### config.mk
export PLATFORM = ihp-sg13g2
export DESIGN_NAME = ifu_lsu_mem_arbiter
export DESIGN_NICKNAME = d
export VERILOG_FILES = /design/src/rtl/ifu_lsu_mem_arbiter.sv
export SDC_FILE = /design/constraint.sdc
export NUM_CORES = 1
export LEC_CHECK = 0
export BUFFER_PORTS_ARGS = -buffer_cell sg13g2_buf_2
export CORE_UTILIZATION = 42
export CTS_CLUSTER_DIAMETER = 50
export DETAILED_ROUTE_END_ITERATION = 12
export PLACE_DENSITY = 0.85
export SLEW_MARGIN = 20
export SYNTH_ARGS = -nofsm -noshare
export SYNTH_HDL_FRONTEND = slang
export SYNTH_SLANG_ARGS = --single-unit
### constraint.sdc
create_clock -name clk -period 0.9 [get_ports clk]
set_clock_uncertainty 0.05 [all_clocks]
set_input_delay 0.18 -clock clk [delete_from_list [all_inputs] [get_ports clk]]
set_output_delay 0.18 -clock clk [all_outputs]
set_load 0.02 [all_outputs]
### src/rtl/ifu_lsu_mem_arbiter.sv
// rtl/ifu_lsu_mem_arbiter.sv - IFU/LSU shared memory port arbiter with response watchdog
module ifu_lsu_mem_arbiter #(
    parameter int ADDR_W  = 32,
    parameter int DATA_W  = 32,
    parameter int TIMEOUT = 255
) (
    input  logic                clk,
    input  logic                rst,

    input  logic                ifu_req_valid,
    output logic                ifu_req_ready,
    input  logic [ADDR_W-1:0]   ifu_req_addr,
    output logic                ifu_resp_valid,
    output logic [DATA_W-1:0]   ifu_resp_data,
    output logic                ifu_resp_err,

    input  logic                lsu_req_valid,
    output logic                lsu_req_ready,
    input  logic [ADDR_W-1:0]   lsu_req_addr,
    input  logic                lsu_req_wen,
    input  logic [DATA_W-1:0]   lsu_req_wdata,
    input  logic [DATA_W/8-1:0] lsu_req_wmask,
    output logic                lsu_resp_valid,
    output logic [DATA_W-1:0]   lsu_resp_rdata,
    output logic                lsu_resp_err,

    output logic                mem_req_valid,
    input  logic                mem_req_ready,
    output logic [ADDR_W-1:0]   mem_req_addr,
    output logic                mem_req_wen,
    output logic [DATA_W-1:0]   mem_req_wdata,
    output logic [DATA_W/8-1:0] mem_req_wmask,
    input  logic                mem_resp_valid,
    input  logic [DATA_W-1:0]   mem_resp_rdata,
    input  logic                mem_resp_err,

    output logic                busy
);

    localparam int MASK_W = DATA_W / 8;
    localparam int CNT_W  = (TIMEOUT > 1) ? $clog2(TIMEOUT) : 1;
    localparam logic [CNT_W-1:0] CNT_LAST = (TIMEOUT > 0) ? CNT_W'(TIMEOUT - 1) : '0;

    localparam logic OWN_IFU = 1'b0;
    localparam logic OWN_LSU = 1'b1;

    typedef enum logic [1:0] {
        S_IDLE,
        S_REQ,
        S_RESP
    } state_t;

    state_t           state_q;
    state_t           state_d;
    logic             owner_q;
    logic             last_owner_q;
    logic [CNT_W-1:0] wd_cnt_q;

    logic             grant_ifu;
    logic             grant_lsu;
    logic             resp_hit;
    logic             timeout_hit;
    logic             resp_done;
    logic [DATA_W-1:0] resp_data;
    logic             resp_err;

    // State register; reset abandons any in-flight transaction
    always_ff @(posedge clk) begin
        if (rst) begin
            state_q <= S_IDLE;
        end else begin
            state_q <= state_d;
        end
    end

    // Next state, round-robin grant and response routing
    always_comb begin
        state_d        = state_q;
        grant_ifu      = 1'b0;
        grant_lsu      = 1'b0;
        resp_hit       = 1'b0;
        timeout_hit    = 1'b0;
        case (state_q)
            S_IDLE: begin
                if (!rst) begin
                    // IFU wins a tie unless it owned the previous transaction
                    grant_ifu = ifu_req_valid && (!lsu_req_valid || (last_owner_q == OWN_LSU));
                    grant_lsu = lsu_req_valid && !grant_ifu;
                    if (grant_ifu || grant_lsu) begin
                        state_d = S_REQ;
                    end
                end
            end
            S_REQ: begin
                if (mem_req_ready) begin
                    state_d = S_RESP;
                end
            end
            S_RESP: begin
                if (!rst) begin
                    // A real response in the expiry cycle takes priority over the timeout
                    resp_hit    = mem_resp_valid;
                    timeout_hit = (TIMEOUT != 0) && !mem_resp_valid && (wd_cnt_q == CNT_LAST);
                    if (resp_hit || timeout_hit) begin
                        state_d = S_IDLE;
                    end
                end
            end
            default: begin
                state_d = S_IDLE;
            end
        endcase

        resp_done = resp_hit || timeout_hit;
        resp_data = resp_hit ? mem_resp_rdata : '0;
        resp_err  = resp_hit ? mem_resp_err : 1'b1;

        ifu_req_ready  = grant_ifu;
        lsu_req_ready  = grant_lsu;

        ifu_resp_valid = resp_done && (owner_q == OWN_IFU);
        ifu_resp_data  = ifu_resp_valid ? resp_data : '0;
        ifu_resp_err   = ifu_resp_valid && resp_err;

        lsu_resp_valid = resp_done && (owner_q == OWN_LSU);
        lsu_resp_rdata = lsu_resp_valid ? resp_data : '0;
        lsu_resp_err   = lsu_resp_valid && resp_err;
    end

    // Request latch, ownership tracking and response watchdog counter
    always_ff @(posedge clk) begin
        if (rst) begin
            mem_req_addr  <= '0;
            mem_req_wen   <= 1'b0;
            mem_req_wdata <= '0;
            mem_req_wmask <= '0;
            owner_q       <= OWN_IFU;
            last_owner_q  <= OWN_LSU;
            wd_cnt_q      <= '0;
        end else begin
            if (grant_ifu) begin
                // Fetches are always reads, so the store fields are forced clear
                mem_req_addr  <= ifu_req_addr;
                mem_req_wen   <= 1'b0;
                mem_req_wdata <= '0;
                mem_req_wmask <= {MASK_W{1'b0}};
                owner_q       <= OWN_IFU;
                last_owner_q  <= OWN_IFU;
            end else if (grant_lsu) begin
                mem_req_addr  <= lsu_req_addr;
                mem_req_wen   <= lsu_req_wen;
                mem_req_wdata <= lsu_req_wdata;
                mem_req_wmask <= lsu_req_wmask;
                owner_q       <= OWN_LSU;
                last_owner_q  <= OWN_LSU;
            end

            if ((state_q == S_REQ) && mem_req_ready) begin
                wd_cnt_q <= '0;
            end else if ((state_q == S_RESP) && !resp_done) begin
                wd_cnt_q <= wd_cnt_q + CNT_W'(1);
            end
        end
    end

    assign mem_req_valid = (state_q == S_REQ);
    assign busy          = (state_q != S_IDLE);

endmodule

# == Word-level counts from Yosys, hierarchy flattened ==
# Index checks and enable logic that the tools add are counted.
# Widths: inputs -> output; s select.
# classes
add_sub_neg,1
eq_ne,6
n_mux,20
n_bitwise,1
reduce_logical,23
# op_table
cell,n
$mux 32,5
$mux 1,11
$logic_and 1x1->1,9
$add 8x1->8 const B,1
$eq 8x8->1 const B,1
$mux 2,3
$pmux 2 s3,1
$logic_not 1->1,4
$logic_or 1x1->1,4
$ne 2x2->1 const B,2
$reduce_bool 2->1,2
$reduce_or 2->1,2
$reduce_and 3->1,1
$eq 2x1->1 const B,1
$eq 2x2->1 const B,1
$logic_not 2->1,1
$ne 2x1->1 const B,1
$not 1->1,1
# totals
register_bits,81
wordCells,59

# == Depth between registers and ports, before layout ==
# Gate-level depths: netlist of run 1.
# logic_depth
ltp_word,9
ltp_mapped,8
mapped_depth_nobuf,5

# == Least setup slack after synthesis of run 1 ==
# OpenSTA, ideal clock, no wires.
# synth_path
path_type,register to output
start,reg wd_cnt_q[3]
end,out ifu_resp_err
t_arrival_ns,0.893
required_time_ns,0.670
setup_slack_ns,-0.223
stages_incl_launch_ff,5
n_path_buf,0
cell_sequence,dfrbpq_1 -> nand4_1 -> or4_1 -> o21ai_1 -> nor2b_1
# synth_via
elab_chain_cells,7
# synth_rtl
item,line,source
from (decl),57,logic [CNT_W-1:0] wd_cnt_q;
from (signal assigned),161,wd_cnt_q <= wd_cnt_q + CNT_W'(1);
$eq 8x8->1,103,timeout_hit = (TIMEOUT != 0) && !mem_resp_valid && (wd_cnt_q == CNT_LAST);
$logic_and 1x1->1,103,
$mux 1,100,if (!rst) begin
$mux 1,83,case (state_q)
$logic_or 1x1->1,114,resp_done = resp_hit || timeout_hit;
$logic_and 1x1->1,121,ifu_resp_valid = resp_done && (owner_q == OWN_IFU);
$logic_and 1x1->1,123,ifu_resp_err = ifu_resp_valid && resp_err;
to (decl),15,"output logic ifu_resp_err,"
# No other way between the ends.

# == Final worst setup path of run 1 ==
# layout_path
start,reg wd_cnt_q[4]
end,out lsu_resp_valid
# layout_via
elab_chain_cells,6
# layout_rtl
item,line,source
$eq 8x8->1,103,
$logic_and 1x1->1,103,
$mux 1,100,
$mux 1,83,
$logic_or 1x1->1,114,
$logic_and 1x1->1,125,lsu_resp_valid = resp_done && (owner_q == OWN_LSU);
to (decl),23,"output logic lsu_resp_valid,"
# No other way between the ends.

==> flow_metrics.py, run 1 <==
metrics = {
    "synth": {
        "yosys_warnings": 1,
        "ys.flop_type": "dfrbpq_1",
        "seq_area_frac_synth": 0.487,
        "synth-simple-area-share": 0.233,
        "synth_comb_area_leader": "simple AND/OR/NAND/NOR gates",
        "ys_ff_latch": 81,
        "synth_compound_area_frac": 0.161,
        "syn_inst": 534,
        "synthesis.area_um2": 8150,
        "syn_avg_cell_area_um2": 15.3,
        "synthDistinctLibCells": 29,
        "synth-xor-area-share": 0.0107,
        "synthMuxAreaShare": 0.00223,
    },
    "detailed_routing": {
        "dr.first_iter.drc_count": 619,
        "num_vias": 6056,
        "drt_wl_total_um": 34500,
        "post_drt_wl_per_cell_um": 32.6,
        "drc": 0,
        "firstDrtPassIters": 5,
        "routed_via_density": 5.71,
        "ant_nets": 0,
    },
    "clocking": {
        "worstSkewPairLatency_ns": 0.29,
        "clkSinkCount": 81,
        "path_clk_slew_ns": 0.03,
        "cts_buffers": 17,
        "htree_levels": 4,
        "clk_path_buf_depth": 2,
        "root_buffer": "buf_8",
        "cts_tree": "done",
    },
    "grt": {
        "grt_pass1_vias": 5611,
        "grt_pass1_wl_um": 43200,
        "grt_max_degree": 17,
        "grt-ovfl-total": 0,
        "grt_antenna_before_repair": 0,
        "grt_usage": 0.126,
    },
    "placed_design": {
        "hpwl_um": 20000,
        "gp_congestion": 0.597,
        "io_buffer_count": 280,
        "placed_cell_area_um2": 12400,
    },
    "sta": {
        "drv_fanout": 1,
        "worst_slack_ns": -0.642,
        "rsz0062_at_grt": "yes",
        "hold_viol_final": 0,
        "fin_crit_ns": 1.54,
        "fmax_mhz": 649,
        "slew_headroom": 0.910,
        "finalSetupTns_ns": -67.14,
        "setup_viol": 152,
        "period_share": 1.71,
        "finalMaxSlewViolations": 0,
        "worstMarginPinSlew_ns": 0.226,
    },
    "floorplan": {
        "taps": 0,
        "dieHeight_um": 174,
        "core_um2": 18900,
        "die_x_um": 174,
        "dieArea_um2": 30400,
        "start_util": 0.432,
        "rows": 36,
        "pin_count": 281,
    },
    "power_and_ir_drop": {
        "ir_drop_v": 0.0101,
        "leakage_nw": 383,
        "power.density_nw_per_um2": 699,
    },
    "worst_setup_path": {
        "endpoint_kind": "output pin",
        "cp.required_ns": 0.67,
        "start_kind": "flip-flop",
        "cp_slowest_cell": "or4_1",
        "worstPathArrival_ns": 1.31,
        "path_max_fanout": 2,
        "cp_slowest_stage_delay_ns": 0.24,
        "crit_type": "flip-flop to output pin",
        "worstPathCellList": "nand4_1, or4_1, buf_1, nor2b_2, nor2_2, buf_8",
    },
    "outcome": {
        "violations": "max-fanout violations, negative setup slack",
        "outcome": "finished, violations left",
    },
    "min_path": {
        "hold_path.class": "input port to flip-flop",
    },
    "finish": {
        "design_area_um2": 16400,
        "drive_gt1_frac": 0.598,
        "area_delta_synth_final_pct": 101,
        "antenna_cells": 0,
        "final_nets": 1187,
    },
    "flow_run": {
        "cap_violations": 0,
    },
}
-- critical path: cells and delay by family (launching register included) --
kind                   cells  cell delay [ns]
DFF                        1             0.20
and+or+nand+nor            4             0.64
buffers and inverters      2             0.19
-- through the flow --
stage / worst slack (ns) / util / power [W] / hold slack (ns) / cells
after CTS: -0.519 / 0.826 / 0.0111 / 0.000593 / 1046
after global placement: -0.250 / 0.656 / 0.00660 / 0.229 / 966
after floorplan: -0.160 / - / 0.00603 / 0.229 / 614
after global routing: -0.703 / 0.869 / 0.0118 / 0.0000129 / 1060
after detailed placement: -0.285 / 0.656 / 0.00663 / 0.235 / 966
final: -0.642 / 0.869 / 0.0115 / 0.0190 / 1060
-- report_power, final --
group | internal [W] | switching (W)
clock | 0.00271 | 0.00136
combinational | 0.00115 | 0.00102
sequential | 0.00514 | 0.0000826
-- flip-flops by register name, indices dropped and copies added (netlist names) --
name	cells
mem_req_wen	1
last_owner_q	1
owner_q	1
mem_req_wmask	4
mem_req_wdata	32
mem_req_addr	32
wd_cnt_q	8
state_q	2
-- kinds of logic after synthesis --
group	after synthesis
AND/OR/NAND/NOR	251
AO/OA/AOI/OAI	109
buffers and inverters	85
flip-flops	81
XOR/XNOR	6
multiplexers	1
other	1
-- final timing paths --
path                                                    start                        endpoint  slack [ns]  depth (start not counted)
worst min-delay path                        lsu_req_wdata[10]  mem_req_wdata[10]$_SDFFE_PP0P_        0.02                          3
worst max register to register        state_q[0]$_SDFFE_PP0P_   mem_req_addr[19]$_SDFFE_PP0P_       -0.45                         12
worst max-delay path                 wd_cnt_q[4]$_SDFFE_PP0P_                  lsu_resp_valid       -0.64                          6
worst min register to register  mem_req_wdata[5]$_SDFFE_PP0P_   mem_req_wdata[5]$_SDFFE_PP0P_        0.25                          2
-- cells in the mapped netlist (2+ instances only) --
| library cell | count | area [um2] |
|---|---|---|
| dfrbpq_1 | 81 | 3970 |
| a221oi_1 | 32 | 464 |
| buf_16 | 3 | 136 |
| buf_1 | 11 | 79.8 |
| xnor2_1 | 6 | 87.1 |
| nor3_1 | 2 | 18.1 |
| nor2_1 | 78 | 566 |
| nor2b_1 | 5 | 45.4 |
| inv_1 | 37 | 201 |
| buf_8 | 4 | 94.3 |
| a21oi_2 | 28 | 406 |
| nand2b_1 | 3 | 27.2 |
| nand2_1 | 150 | 1090 |
| nand3_1 | 4 | 36.3 |
| buf_4 | 12 | 174 |
| nor4_1 | 3 | 32.7 |
| buf_2 | 16 | 145 |
| a21oi_1 | 45 | 408 |
| o21ai_1 | 4 | 36.3 |
-- layout make-up --
cell class	instances	area [um2]
Timing Repair Buffer	460	6630
Multi-Input combinational cell	367	4150
Sequential cell	81	3980
Fill cell	512	2470
Clock buffer	17	749
Tie cell	81	588
Inverter	39	238
Clock inverter	15	81.6
-- routing by layer --
layer / GRT usage / up-vias / wire length [um] / share of wire
Metal5: 0 / - / 10 / 0.00029
Metal4: 0.00164 / 2 / 2780 / 0.081
Metal3: 0.169 / 379 / 12300 / 0.36
Metal2: 0.358 / 2902 / 19400 / 0.56
Metal1: - / 2773 / - / -
-- cell usage in the layout, fill, tap and decap left out, types with 2 or more instances in the layout --
cell	count
buf_8	72
nor2b_2	4
nor2_2	67
nand3_1	4
a21oi_2	70
buf_16	52
dlygate4sd3_1	21
nor3_2	3
nand2b_2	2
nor4_2	4
buf_2	264
dfrbpq_1	77
inv_1	52
o21ai_1	4
a21oi_1	3
buf_1	56
nand2_1	72
nor2_1	11
dfrbpq_2	4
a221oi_1	32
xnor2_1	6
inv_8	2
buf_4	12
tiehi	81
nand2_2	78
-- what timing repair did --
action | CTS | global route
gates resized for setup | 212 | 115
endpoints found under the setup margin | 151 | 154
pin swaps | 61 | 47
setup buffers | 41 | 29
endpoints found under the hold margin | 19 | 2
hold buffers | 19 | 2
cloned | 0 | 0
Power figures use the tool's default switching activity.
==> run 2, diff against run 1 <==
Settings changed: ABC_AREA set to 1, PLACE_DENSITY 0.85 to 0.86.
==> run 2 against run 1 <==
  * The run still ends with max-fanout violations, negative setup slack unresolved
  * Register-to-register slack worse by 0.23 ns
  * Sequential share of layout area down 0.50 points
  * Via count up 16%
  * Hold slack worse by 0.0023 ns
  * Cell count up 6.1%
  * Sequential power up 6.3%
==> flow_metrics.py, run 2 <==
metrics = {
    "outcome": {
        "outcome": "finished, violations left",
        "violations": "max-fanout violations, negative setup slack",
    },
    "floorplan": {
        "dieHeight_um": 173,
        "dieArea_um2": 29900,
        "die_x_um": 173,
        "taps": 0,
        "rows": 36,
        "pin_count": 281,
        "start_util": 0.428,
        "core_um2": 18700,
    },
    "sta": {
        "rsz0062_at_grt": "yes",
        "worst_slack_ns": -0.785,
        "fin_crit_ns": 1.69,
        "setup_viol": 153,
        "finalMaxSlewViolations": 0,
        "period_share": 1.87,
        "slew_headroom": 0.917,
        "fmax_mhz": 593,
        "worstMarginPinSlew_ns": 0.207,
        "hold_viol_final": 0,
        "drv_fanout": 1,
    },
    "synth": {
        "yosys_warnings": 1,
        "ys_ff_latch": 81,
        "synthesis.area_um2": 8000,
        "yosysTopAreaCellShare": 0.496,
        "netlist_top_cells_count": "a21oi_1, inv_1, dfrbpq_1",
        "syn_inst": 563,
        "yosys-top-cells-area": "dfrbpq_1, a21oi_1, o21ai_1, nor3_1, inv_1",
        "seq_area_frac_synth": 0.496,
        "synthDistinctLibCells": 20,
        "syn_avg_cell_area_um2": 14.2,
        "synth_top_area_cell": "dfrbpq_1",
        "ys.flop_type": "dfrbpq_1",
        "yosysMostFrequentCell": "a21oi_1",
    },
    "finish": {
        "layout_common_cells": "buf_2, buf_8, inv_1",
        "multiInputGateArea_um2": 3980,
        "layout_commonest_cell": "buf_2",
        "regArea_um2": 4090,
        "reg_top3": "mem_req_addr: 32 flops, mem_req_wdata: 32 flops, wd_cnt_q: 8 flops",
        "antenna_cells": 0,
        "drive_gt1_frac": 0.587,
        "area_delta_synth_final_pct": 115,
        "fillers": 365,
        "utilization": 0.922,
        "instances_no_fill": 1125,
        "final_nets": 1252,
    },
    "detailed_routing": {
        "drc": 0,
        "num_vias": 6996,
        "highest_layer": "Metal5",
        "ant_nets": 0,
        "dr.first_iter.drc_count": 848,
        "firstDrtPassIters": 5,
        "routed_via_density": 6.22,
        "metal2_length_um": 20500,
        "post_drt_wl_per_cell_um": 35.6,
        "drt_wl_total_um": 40100,
        "route.metal4.wl_um": 5690,
        "metal3_length_um": 13800,
    },
    "power_and_ir_drop": {
        "leakage_nw": 354,
        "ir_drop_v": 0.00856,
        "p_sw_w": 0.00266,
        "pwr-share-clk": 0.231,
        "internal_power_w": 0.00833,
        "p_seq_frac": 0.505,
        "swShare": 0.242,
        "power_frac_comb": 0.264,
        "power.density_nw_per_um2": 638,
    },
    "clocking": {
        "clkSinkCount": 81,
        "clk_path_buf_depth": 2,
        "root_buffer": "buf_4",
        "htree_levels": 4,
        "cts_buffers": 17,
        "worstSkewPairLatency_ns": 0.34,
        "cts_tree": "done",
        "path_clk_slew_ns": 0.04,
    },
    "worst_setup_path": {
        "r2r-end": "mem_req_wdata[20]$_SDFFE_PP0P_",
        "worstPathArrival_ns": 1.46,
        "reg2reg_depth": 15,
        "cp.required_ns": 0.67,
        "crit_type": "flip-flop to output pin",
        "start_kind": "flip-flop",
        "timing.rr.start": "state_q[0]$_SDFFE_PP0P_",
        "cp-endpoint": "lsu_resp_rdata[27]",
        "cp_slowest_cell": "dfrbpq_1",
        "path_max_fanout": 7,
        "worstPathCellList": "nand2_2, nor2_2, nand2_2, nand2_2, nand2_2, inv_4, nand2_2, buf_8, buf_8, nor3_2, buf_2",
        "cp_slowest_stage_delay_ns": 0.21,
        "ff2ff_setup_slack_ns": -0.68,
        "cpMostUsedCell": "nand2_2",
        "critPathLaunch": "wd_cnt_q[3]$_SDFFE_PP0P_",
        "endpoint_kind": "output pin",
    },
    "grt": {
        "grt_max_degree": 17,
        "grt_antenna_before_repair": 0,
        "grt-ovfl-total": 0,
        "grt_pass1_vias": 6103,
        "grt_pass1_wl_um": 47200,
        "grt_usage": 0.140,
    },
    "placed_design": {
        "dp_cells": 995,
        "hpwl_um": 20300,
        "io_buffer_count": 280,
        "gp_congestion": 0.607,
    },
    "flow_run": {
        "cap_violations": 0,
    },
    "min_path": {
        "hold_path.class": "input port to flip-flop",
    },
}
==> run 2: cell types whose count changed after synthesis, sizes merged, moves of 40 or more <==
cell / previous run / this run
nor2: 78 / 13
o21ai: 4 / 70
nor3: 3 / 66
inv: 39 / 96
nand2: 150 / 64
a21oi: 73 / 113
==> run 2: cell type report <==
class | instances | area share
clock buffers | 17 | 0.0228
inverters | 96 | 0.0352
flip-flops and latches | 81 | 0.237
tie cells | 81 | 0.0341
clock inverters | 15 | 0.00474
multi-input cells | 339 | 0.231
repair buffers | 496 | 0.435
==> run 2: per-layer routing <==
| layer | track usage | up-vias |
|---|---|---|
| Metal1 | - | 2949 |
| Metal2 | 0.398 | 3373 |
| Metal3 | 0.176 | 666 |
| Metal4 | 0.0151 | 8 |
| Metal5 | 0 | - |
==> run 2: logic make-up after synthesis <==
family / count (synthesis) / synth area share
compound gates: 183 / 0.208
flops: 81 / 0.496
simple gates: 156 / 0.162
buf+inv: 142 / 0.133
other cells: 1 / 0.000908
==> run 2: worst min path at each step <==
stage | start | endpoint | slack [ns] | depth (start not counted)
after detailed placement | mem_req_wdata[10]$_SDFFE_PP0P_ | mem_req_wdata[10]$_SDFFE_PP0P_ | 0.23 | 2
after global routing | lsu_req_addr[18] | mem_req_addr[18]$_SDFFE_PP0P_ | -0.003 | 3
final | lsu_req_addr[18] | mem_req_addr[18]$_SDFFE_PP0P_ | 0.02 | 3
after floorplan | wd_cnt_q[6]$_SDFFE_PP0P_ | wd_cnt_q[6]$_SDFFE_PP0P_ | 0.23 | 2
after global placement | mem_req_wdata[31]$_SDFFE_PP0P_ | mem_req_wdata[31]$_SDFFE_PP0P_ | 0.22 | 2
after CTS | lsu_req_wdata[1] | mem_req_wdata[1]$_SDFFE_PP0P_ | 0.0007 | 3
==> run 2: power by group through the flow <==
stage	Clock [W]	Combinational, W	Sequential (W)
after floorplan	0	0.000876	0.00558
after global placement	0	0.00159	0.00542
after detailed placement	0	0.00162	0.00544
after CTS	0.00245	0.00220	0.00539
after global routing	0.00269	0.00302	0.00556
final	0.00254	0.00290	0.00555
==> run 2: critical path: cells and delay by family, from the launching register on <==
kind	cells	cell delay, ns
buffers and inverters	4	0.38
flip-flops	1	0.21
AND/OR/NAND/NOR	7	0.52
==> run 2: timing repair <==
action	in CTS	in global routing
setup buffers	36	11
setup endpoints to repair	152	215
pin swaps	18	20
hold endpoints to repair	38	13
hold buffers	52	13
gates resized for setup	153	181
==> run 2: per-stage QoR <==
| stage | cell area, um2 | setup WS [ns] | total power, W | setup TNS [ns] | hold WS (ns) |
|---|---|---|---|---|---|
| 3_5_place_dp | 12800 | -0.377 | 0.00706 | -48.59 | 0.230 |
| 5_1_grt | 17200 | -0.874 | 0.0113 | -104.40 | -0.00305 |
| 6_report | 17200 | -0.785 | 0.0110 | -93.34 | 0.0168 |
| 4_1_cts | 15700 | -0.642 | 0.0100 | -74.52 | 0.000727 |
| 3_3_place_gp | 12800 | -0.337 | 0.00701 | -45.16 | 0.223 |
| 2_1_floorplan | 9910 | -0.240 | 0.00646 | -25.10 | 0.230 |
==> run 3, diff against run 2 <==
Settings changed: CORE_ASPECT_RATIO set to 1.2.
==> run 3 against run 2 <==
  * The flow still finishes with violations (max-fanout violations, negative setup slack)
  * Utilization fell by 6.4 points
  * Largest cell class unchanged
  * Register-to-register slack worse by 0.09 ns
  * First-iteration DRC count down 29%
  * Largest power group unchanged
  * Power increased by 6.5%
  * Highest routed layer unchanged
  * Sequential power is 3% lower
  * Global-route usage fell by 0.64 points
  * Hold slack better by 0.0010 ns
  * Combinational power is 19% lower
  * Fmax shrank 4.9%
  * Clock power up 55%
  * Routed wire length shrank 15%
==> flow_metrics.py, run 3 (same netlist as run 2, synthesis figures left out) <==
metrics = {
    "outcome": {
        "outcome": "finished, violations left",
        "violations": "max-fanout violations, negative setup slack",
    },
    "clocking": {
        "clk_path_buf_depth": 2,
        "htree_levels": 4,
        "path_clk_slew_ns": 0.03,
        "clkSinkCount": 81,
        "root_buffer": "buf_8",
        "cts_tree": "done",
        "worstSkewPairLatency_ns": 0.29,
        "cts_buffers": 17,
    },
    "floorplan": {
        "dieHeight_um": 186,
        "pin_count": 281,
        "rows": 39,
        "dieArea_um2": 30000,
        "start_util": 0.433,
        "taps": 0,
        "core_um2": 18500,
        "die_x_um": 161,
    },
    "finish": {
        "design_area_um2": 15800,
        "layout_common_cells": "buf_2, inv_1, tiehi",
        "area_delta_synth_final_pct": 98.1,
        "layout_commonest_cell": "buf_2",
        "fillers": 534,
        "reg_top3": "mem_req_addr: 32 flops, mem_req_wdata: 32 flops, wd_cnt_q: 8 flops",
        "final_nets": 1224,
        "antenna_cells": 0,
        "drive_gt1_frac": 0.531,
    },
    "sta": {
        "fin_crit_ns": 1.77,
        "drv_fanout": 1,
        "hold_viol_final": 0,
        "worstMarginPinSlew_ns": 0.199,
        "period_share": 1.97,
        "setup_viol": 153,
        "slew_headroom": 0.921,
        "finalMaxSlewViolations": 0,
        "rsz0062_at_grt": "yes",
        "worst_slack_ns": -0.872,
        "fmax_mhz": 564,
    },
    "worst_setup_path": {
        "cp_slowest_stage_delay_ns": 0.21,
        "cpLargestDelayFamily": "simple AND/OR/NAND/NOR gates",
        "worstPathCellList": "nand2_2, nor2_2, nand2_2, nand2_2, nand2_2, inv_4, nand2_2, buf_1, buf_8, nor3_2, buf_2",
        "cpMostUsedCell": "nand2_2",
        "worstPathBufferInverterCount": 4,
        "worstPathArrival_ns": 1.54,
        "endpoint_kind": "output pin",
        "crit_type": "flip-flop to output pin",
        "start_kind": "flip-flop",
        "path_max_fanout": 5,
        "cp_slowest_cell": "dfrbpq_1",
        "cp.required_ns": 0.67,
    },
    "detailed_routing": {
        "ant_nets": 0,
        "metal3_length_um": 12700,
        "metal2_length_um": 17700,
        "drc": 0,
        "num_vias": 6300,
        "post_drt_wl_per_cell_um": 31.2,
        "dr.first_iter.drc_count": 601,
        "drt_wl_total_um": 34200,
        "firstDrtPassIters": 4,
        "routed_via_density": 5.74,
        "route.metal4.wl_um": 3800,
    },
    "grt": {
        "grt-ovfl-total": 0,
        "grt_pass1_wl_um": 44100,
        "grt_usage": 0.134,
        "grt_antenna_before_repair": 0,
        "grt_pass1_vias": 5773,
        "grt_max_degree": 17,
    },
    "placed_design": {
        "hpwl_um": 20700,
        "placed_cell_area_um2": 12900,
        "io_buffer_count": 280,
        "dp_slack_ns": -0.363,
        "gp_congestion": 0.588,
    },
    "flow_run": {
        "cap_violations": 0,
    },
    "power_and_ir_drop": {
        "power.density_nw_per_um2": 738,
        "power_w": 0.0117,
        "ir_drop_v": 0.00952,
        "leakage_nw": 362,
    },
    "min_path": {
        "hold_path.class": "input port to flip-flop",
    },
}
==> run 3: cell count changes in the layout (fill, tap and decap cells not counted), sizes merged <==
cell / change
dlygate4sd3: -56
buf: +28
==> run 3: final cells by class <==
cell class	count	area (um2)	share of cell area
clock inverter	15	81.6	0.00516
inverter	96	621	0.0392
tie	81	588	0.0371
sequential	81	3980	0.251
timing repair buffer	468	5890	0.372
multi-input combinational	339	3930	0.248
clock buffer	17	749	0.0473
==> run 3: timing repair <==
| item | CTS | global route |
|---|---|---|
| hold buffers | 5 | 4 |
| setup buffers | 47 | 27 |
| pin swaps | 14 | 39 |
| gates resized for setup | 103 | 95 |
| endpoints found under the hold margin | 5 | 4 |
| endpoints found under the setup margin | 152 | 153 |
==> run 3: worst register-to-register path, stage delays in order, from the launching register on <==
cell      delay [ns]
dfrbpq_1        0.21
nand2_2         0.09
nor2_2          0.11
nand2_2         0.10
nand2_2         0.05
nand2_2         0.08
inv_4           0.04
buf_1           0.06
buf_1           0.08
buf_1           0.09
buf_1           0.07
buf_1           0.07
buf_1           0.07
buf_1           0.08
buf_1           0.07
buf_1           0.08
o21ai_1         0.08
nor2_1          0.08
==> run 3: per-stage QoR <==
step,TNS [ns],hold slack (ns),std cells,utilization
2_1_floorplan,-25.10,0.230,643,-
5_1_grt,-109.22,0.00677,1097,0.858
3_5_place_dp,-43.54,0.228,1003,0.697
4_1_cts,-64.27,0.00138,1084,0.812
6_report,-97.95,0.0178,1097,0.858
3_3_place_gp,-39.08,0.223,1003,0.697
==> run 3: final timing paths <==
path	from	to	slack [ns]	depth (start not counted)
max	wd_cnt_q[3]$_SDFFE_PP0P_	lsu_resp_rdata[0]	-0.87	11
min	ifu_req_addr[21]	mem_req_addr[21]$_SDFFE_PP0P_	0.02	3
max reg2reg	wd_cnt_q[3]$_SDFFE_PP0P_	wd_cnt_q[4]$_SDFFE_PP0P_	-0.77	17
min reg2reg	mem_req_wdata[17]$_SDFFE_PP0P_	mem_req_wdata[17]$_SDFFE_PP0P_	0.25	2
==> run 3: where the power goes <==
| part | internal, W | switching (W) | total [W] |
|---|---|---|---|
| logic | 0.00117 | 0.00117 | 0.00234 |
| registers | 0.00529 | 0.000123 | 0.00541 |
| clock network | 0.00271 | 0.00124 | 0.00394 |
==> run 3: routing by layer <==
metal,vias up,track usage,share of wire
Metal5,-,0,0.000029
Metal4,2,0.00709,0.11
Metal3,460,0.175,0.37
Metal2,2942,0.380,0.52
Metal1,2896,-,-
